### config.mk
export PLATFORM = ihp-sg13g2
export DESIGN_NAME = arq_link_arbiter
export DESIGN_NICKNAME = d
export VERILOG_FILES = /design/src/rtl/arq_link_arbiter.sv
export SDC_FILE = /design/constraint.sdc
export NUM_CORES = 1
export LEC_CHECK = 0
export BUFFER_PORTS_ARGS = -buffer_cell sg13g2_buf_2
export CORE_MARGIN = 18
export CORE_UTILIZATION = 51
export CTS_CLUSTER_DIAMETER = 120
export DETAILED_ROUTE_END_ITERATION = 10
export MAX_ROUTING_LAYER = Metal4
export PLACE_DENSITY = 0.85
export SLEW_MARGIN = 15
export SYNTH_ARGS = -nofsm -noshare
export SYNTH_HDL_FRONTEND = slang
export SYNTH_SLANG_ARGS = --single-unit
### constraint.sdc
create_clock -name clk -period 1.07 [get_ports clk]
set_input_delay 0.0535 -clock clk [delete_from_list [all_inputs] [get_ports clk]]
set_output_delay 0.0535 -clock clk [all_outputs]
set_load 0.05 [all_outputs]
### src/rtl/arq_link_arbiter.sv
// Shares one link between ARQ data and coalesced cumulative acks.
// Registered output stage; data bursts are capped so a pending ack cannot starve.
module arq_link_arbiter #(
    parameter int DATA_W         = 16,
    parameter int ACK_W          = 8,
    parameter int MAX_DATA_BURST = 4,
    localparam int LINK_W        = (DATA_W > ACK_W) ? DATA_W : ACK_W
) (
    input  logic              clk,
    input  logic              rst,
    input  logic              data_valid,
    output logic              data_ready,
    input  logic [DATA_W-1:0] data_payload,
    input  logic              ack_trigger,
    input  logic [ACK_W-1:0]  ack_p,
    output logic              ack_did_trigger,
    output logic              link_valid,
    input  logic              link_ready,
    output logic              link_is_ack,
    output logic [LINK_W-1:0] link_payload
);

    localparam int CNT_W = $clog2(MAX_DATA_BURST + 1);
    localparam logic [CNT_W-1:0] BURST_MAX = CNT_W'(MAX_DATA_BURST);

    logic             ack_pend;
    logic [ACK_W-1:0] ack_val;
    logic [CNT_W-1:0] burst_cnt;

    logic load_en;
    logic burst_full;
    logic grant_data;
    logic grant_ack;
    logic take_data;
    logic take_ack;

    // Data wins unless an ack has already waited through a full burst.
    always_comb begin
        load_en    = !link_valid || link_ready;
        burst_full = ack_pend && (burst_cnt == BURST_MAX);
        grant_data = data_valid && !burst_full;
        grant_ack  = ack_pend && (!data_valid || burst_full);
        take_data  = load_en && grant_data;
        take_ack   = load_en && grant_ack;
    end

    assign data_ready      = !rst && take_data;
    assign ack_did_trigger = !rst && take_ack;

    // A new trigger always overwrites the stored ack, even in its grant cycle.
    always_ff @(posedge clk or posedge rst) begin
        if (rst) begin
            ack_pend <= 1'b0;
            ack_val  <= '0;
        end else if (ack_trigger) begin
            ack_pend <= 1'b1;
            ack_val  <= ack_p;
        end else if (take_ack) begin
            ack_pend <= 1'b0;
        end
    end

    always_ff @(posedge clk or posedge rst) begin
        if (rst) begin
            burst_cnt <= '0;
        end else if (!ack_pend || take_ack) begin
            burst_cnt <= '0;
        end else if (take_data && burst_cnt != BURST_MAX) begin
            burst_cnt <= burst_cnt + 1'b1;
        end
    end

    // Output register; it only changes when empty or being drained.
    always_ff @(posedge clk or posedge rst) begin
        if (rst) begin
            link_valid   <= 1'b0;
            link_is_ack  <= 1'b0;
            link_payload <= '0;
        end else if (load_en) begin
            if (grant_data) begin
                link_valid   <= 1'b1;
                link_is_ack  <= 1'b0;
                link_payload <= LINK_W'(data_payload);
            end else if (grant_ack) begin
                link_valid   <= 1'b1;
                link_is_ack  <= 1'b1;
                link_payload <= LINK_W'(ack_val);
            end else begin
                link_valid   <= 1'b0;
            end
        end
    end

endmodule

==> results of run 1 <==
## cell usage after synthesis (2+ instances only)
cell type / n
nor2_1: 4
o21ai_1: 12
inv_1: 4
dfrbpq_1: 30
nand2_1: 20
buf_8: 2
mux2_2: 8
or2_1: 3
mux2_1: 16
a21oi_1: 2
## path summary, 6_finish.rpt
kind	start	endpoint	slack [ns]	depth (start not counted)
min in group asynchronous	rst	link_payload[14]	0.18	2
max in group asynchronous	rst	link_payload[1]	0.59	3
hold / removal	data_payload[11]	link_payload[11]	0.01	3
setup reg to reg	burst_cnt[0]	link_payload[3]	-0.05	6
setup / recovery	burst_cnt[0]	ack_did_trigger	-0.06	6
hold reg to reg	link_payload[9]	link_payload[9]	0.29	2
## flip-flops by register name, indices dropped and copies added (netlist names)
register      flops
link_valid        1
link_is_ack       1
link_payload     16
ack_pend          1
burst_cnt         3
ack_val           8
## metrics by stage
step | util | TNS, ns | instance area, sq um | total power [mW] | hold WS (ns)
floorplan | - | 0 | 2517 | 2.059 | 0.1586
global placement | 0.6264 | 0 | 2967 | 2.195 | 0.2231
detailed placement | 0.6264 | 0 | 2967 | 2.215 | 0.2270
CTS | 0.6720 | 0 | 3182 | 2.806 | 0.0008638
global route | 0.6839 | -0.7208 | 3239 | 2.906 | 0.004942
finish | 0.6839 | -0.2597 | 3239 | 2.817 | 0.01116
## cells in the final DEF, fill, tap and decap left out
master	instances
buf_1	14
nand3_1	1
or3_2	1
buf_8	3
a21o_1	1
nand2_2	2
nor2b_2	1
o21ai_1	12
nor2_2	2
mux2_2	8
a22oi_1	1
nand2_1	19
nor2_1	3
a21oi_1	2
dfrbpq_1	28
or2_1	3
buf_2	50
inv_1	6
mux2_1	16
and2_1	1
nor3_2	1
dfrbpq_2	2
buf_4	12
dlygate4sd3_1	1
xor2_1	1
nand2b_1	1
## power by group
group	internal [mW]	switching (mW)
Combinational	0.214	0.307
Sequential	1.66	0.0481
Clock	0.313	0.273
Total	2.19	0.628
## routing by layer
layer | routed length, um | global-route usage
Metal5 | 0 | -
Metal4 | 189 | 0.002201
Metal3 | 2070 | 0.09660
Metal2 | 3116 | 0.1937
## repair_timing
item | 4_1_cts | 5_1_grt
hold endpoints to repair | 0 | 1
pin swaps | 2 | 2
setup endpoints to repair | 3 | 11
setup buffers | 4 | 2
cloned | 0 | 0
gates resized for setup | 7 | 5
hold buffers | 0 | 1
## final cells by class
type,instances,share of cell area
clock buffers,9,0.04034
clock inverters,2,0.003361
multi-input cells,76,0.2829
repair buffers,71,0.2118
inverters,4,0.006723
flip-flops and latches,30,0.4549
## cell families after synthesis
logic type      Yosys count  share of synthesized area
compound gates           16                    0.06009
xor+xnor                  1                   0.005793
buf+inv                   9                    0.05503
flops                    30                     0.5865
mux                      24                     0.1796
simple gates             35                     0.1130
## critical path, delay by kind of cell (launching register included)
family	cells	cell delay, ns
simple gates	3	0.29
buf+inv	2	0.23
compound gates	1	0.16
flops	1	0.18
==> impl_metrics.toml, run 1 <==
[floorplan]
die_w_um = 106.1
start_util = 0.5291
die-area_sq_um = 11260
io_pins = 49
rows = 18
tap-cell-count = 0
core-area_sq_um = 4736
die_y_um = 106.1

[drt]
drt-wirelength-per-cell_um = 28.01
dr.pass1.iters = 4
drtAntennaViolNets = 0
vias = 1110
drc_errors = 0
drtIter0Drc = 76
avgViaCountPerCell = 5.781
finalWirelength_um = 5377

[global_routing]
grt_pass1_wl_um = 8006
grt_max_degree = 9
gr-usage-all-layers = 0.09740
first_global_vias = 1169
overflow = 0
antenna_found_initial = 0

[logic_synthesis]
synthCells = 115
syn_area_per_cell_sq_um = 21.79
synth_top_area_share = 0.5865
ys_warn_count = 1
ys_types = 24
synth_area_sq_um = 2506
synth_top_area_cell = "dfrbpq_1"
ys.flop_type = "dfrbpq_1"
synth_fp_nets = 144
yosysSeqAreaShare = 0.5865
yosys-top-cells-area = "dfrbpq_1 (59%), mux2_1 (12%), mux2_2 (6.4%)"
ys_seq_elements = 30

[placement]
gp_congestion = 0.7106
post-place-ws_ns = 0.02852
dp_hpwl_um = 3884
io_buffer_count = 48
place_inst = 174

[sta]
fin_crit_sh = 1.054
min_period_ns = 1.128
maxSlewHeadroom = 0.9106
hold_violations = 0
rsz0062_at_grt = "true"
setup_slack_ns = -0.05827
drv_fanout = 0
setup_viol = 10
fmax_mhz = 886.3
drv_slew = 0
worstMarginPinSlew_ns = 0.2240
skew_ns = 0.005471

[power_and_ir_drop]
leakage_nw = 119.4
vdd.ir_drop.worst_mv = 9.105
p_per_area_nw_per_um2 = 869.7

[critical_path]
critPathSlowestCell = "dfrbpq_1"
cp.required_ns = 1.02
path_cells = "or2_1 -> o21ai_1 -> buf_2 -> nand2_2 -> nor2_2 -> buf_8"
cp_slowest_stage_delay_ns = 0.18
path_class = "reg2out"
endpoint_kind = "primary output"
arrival_ns = 1.07
cp-start-kind = "flip-flop"
cp_max_fo = 3

[finish]
area_delta_synth_final_pct = 29.25
antennaDiodeCount = 0
multi_input_area_sq_um = 916.3
seqCellArea_sq_um = 1473
layout-drive-gt1-share = 0.4271
layoutNonFillerInstCount = 192
fillers = 217
fin_nets = 221

[cts]
cts_root_buffer = "buf_4"
clk_path_buf_depth = 2
cts_tree = "built"
numClockSinks = 30
h-tree-depth = 3
path_clk_slew_ns = 0.04
clk_latency_ns = 0.22
numCtsBuffers = 9

[run]
drv_cap = 0

[worst_hold_path]
hp-class = "in2reg"

[status]
violations = "negative setup slack"
status = "complete, but fails checks"
Power figures use the tool's default switching activity.
==> run 2: changes to the inputs <==
- REMOVE_ABC_BUFFERS: default -> 1
==> run 2 against run 1 <==
Compared with the run above:
- register-to-register slack better by 0.07 ns
- final cell count is 0.52% lower
- sequential share of layout area is 0.41 points higher
- largest cell class unchanged
- the run still ends with negative setup slack unresolved
==> impl_metrics.toml, run 2 (same netlist as run 1, synthesis figures left out) <==
[status]
status = "complete, but fails checks"
violations = "negative setup slack"

[finish]
regMostFlops = "link_payload"
final_cell_mix = "buf_2 (50), dfrbpq_1 (29), nand2_1 (19)"
fin_area_sq_um = 3206
layout-drive-gt1-share = 0.4136
fin_nets = 220
layout_commonest_cell = "buf_2"
area_delta_synth_final_pct = 27.95
fin_util = 0.6770
largest_reg_flops = 16
antennaDiodeCount = 0
top_regs = "link_payload (16), ack_val (8), burst_cnt (3)"

[global_routing]
gr-usage-all-layers = 0.09041
grt_max_degree = 9
antenna_found_initial = 0
overflow = 0
first_global_vias = 1154
grt_pass1_wl_um = 7560

[power_and_ir_drop]
p_seq_frac = 0.616
switchingPower_mw = 0.5909
p_per_area_nw_per_um2 = 865.1
p_int_mw = 2.182
vdd.ir_drop.worst_mv = 9.109
clkPwrFrac = 0.201
p_comb_frac = 0.183
leakage_nw = 120.3
switching_share = 0.2130

[critical_path]
worst-path-stages = 6
cp-start-kind = "flip-flop"
cp_slowest_stage_delay_ns = 0.20
critPathSlowestCell = "dfrbpq_2"
rr_worst_depth = 6
endpoint_kind = "primary output"
r2r_setup_slack_ns = 0.02
crit_family = "buffers and inverters"
endpoint = "data_ready"
path_cells = "or2_1 -> o21ai_1 -> buf_2 -> buf_4 -> nor3_2 -> buf_4"
path_class = "reg2out"
cp_max_fo = 6
r2r_end = "link_payload[3]"
arrival_ns = 1.02
cp_num_buf_inv = 3
crit_top_cell = "buf_4"
timing.rr.start = "burst_cnt[1]"
cp.required_ns = 1.02
crit_start = "burst_cnt[1]"

[cts]
cts_root_buffer = "buf_4"
clk_path_buf_depth = 2
numCtsBuffers = 9
path_clk_slew_ns = 0.04
clk_latency_ns = 0.21
cts_tree = "built"
h-tree-depth = 3
numClockSinks = 30

[sta]
skew_ns = 0.002297
worstMarginPinSlew_ns = 0.2319
fin_crit_sh = 1.002
maxSlewHeadroom = 0.9075
setup_slack_ns = -0.002238
drv_fanout = 0
setup_viol = 1
min_period_ns = 1.072
fmax_mhz = 932.6
drv_slew = 0
rsz0062_at_grt = "true"
hold_violations = 0

[drt]
drtIter0Drc = 93
routedLengthmetal2_um = 2639
dr.pass1.iters = 4
route.metal3.wl_um = 2194
wl_metal4_um = 58
avgViaCountPerCell = 5.508
drt-wirelength-per-cell_um = 25.61
topRoutingLayerUsed = "Metal4"
drtAntennaViolNets = 0
vias = 1052
drc_errors = 0
finalWirelength_um = 4892

[placement]
place_area_sq_um = 2943
post-place-ws_ns = 0.04793
gp_congestion = 0.6455
dp_hpwl_um = 3822
io_buffer_count = 48

[worst_hold_path]
whs_path_depth = 3
hp-class = "in2reg"

[floorplan]
die_y_um = 106.1
io_pins = 49
die-area_sq_um = 11260
die_w_um = 106.1
rows = 18
start_util = 0.5291
core-area_sq_um = 4736
tap-cell-count = 0

[run]
drv_cap = 0
==> run 2: changes by cell type in the layout (fill, tap and decap cells not counted), sizes merged <==
| cell | delta |
|---|---|
| buf | -1 |
==> run 2: per-layer routing <==
| layer | GRT usage | up-vias |
|---|---|---|
| Metal2 | 0.1703 | 468 |
| Metal5 | - | - |
| Metal3 | 0.09825 | 11 |
| Metal4 | 0 | 0 |
| Metal1 | - | 573 |
==> run 2: worst min-delay path by stage <==
stage                     slack, ns        startpoint                to
final                          0.02  data_payload[15]  link_payload[15]
after global routing          0.005  data_payload[15]  link_payload[15]
after CTS                     0.006  data_payload[11]  link_payload[11]
after detailed placement       0.23  data_payload[11]  link_payload[11]
after global placement         0.23  data_payload[11]  link_payload[11]
after floorplan                0.15       ack_trigger          ack_pend
==> run 2: tightest hold or removal path, cell delays in order <==
cell     delay, ns
buf_2         0.06
nand2_1       0.03
o21ai_1       0.05
==> run 2: layout make-up <==
| cell class | instances | area [sq um] |
|---|---|---|
| Sequential cell | 30 | 1471 |
| Clock inverter | 2 | 10.89 |
| Multi-Input combinational cell | 76 | 916.3 |
| Inverter | 4 | 21.77 |
| Fill cell | 225 | 1530 |
| Timing Repair Buffer | 70 | 655.0 |
| Clock buffer | 9 | 130.6 |
==> run 2: repair_timing <==
item,CTS,global route
endpoints found under the hold margin,0,1
hold buffers,0,1
setup endpoints to repair,2,18
pin swaps,1,2
resized for setup,8,6
setup buffers,3,3
==> run 2: through the flow <==
step	hold WS (ns)	power (mW)	TNS [ns]	instances
final	0.01558	2.773	-0.002238	191
after global routing	0.005058	2.885	-0.5091	191
after CTS	0.005606	2.783	0	187
after detailed placement	0.2286	2.207	0	173
after global placement	0.2302	2.189	0	173
after floorplan	0.1509	2.033	-5.936	110
==> run 2: power groups by stage <==
| stage | sequential (mW) | clock (mW) | combinational (mW) |
|---|---|---|---|
| finish | 1.71 | 0.559 | 0.508 |
| floorplan | 1.86 | 0 | 0.169 |
| CTS | 1.71 | 0.575 | 0.498 |
| global placement | 1.71 | 0 | 0.474 |
| detailed placement | 1.72 | 0 | 0.485 |
| global route | 1.72 | 0.622 | 0.545 |
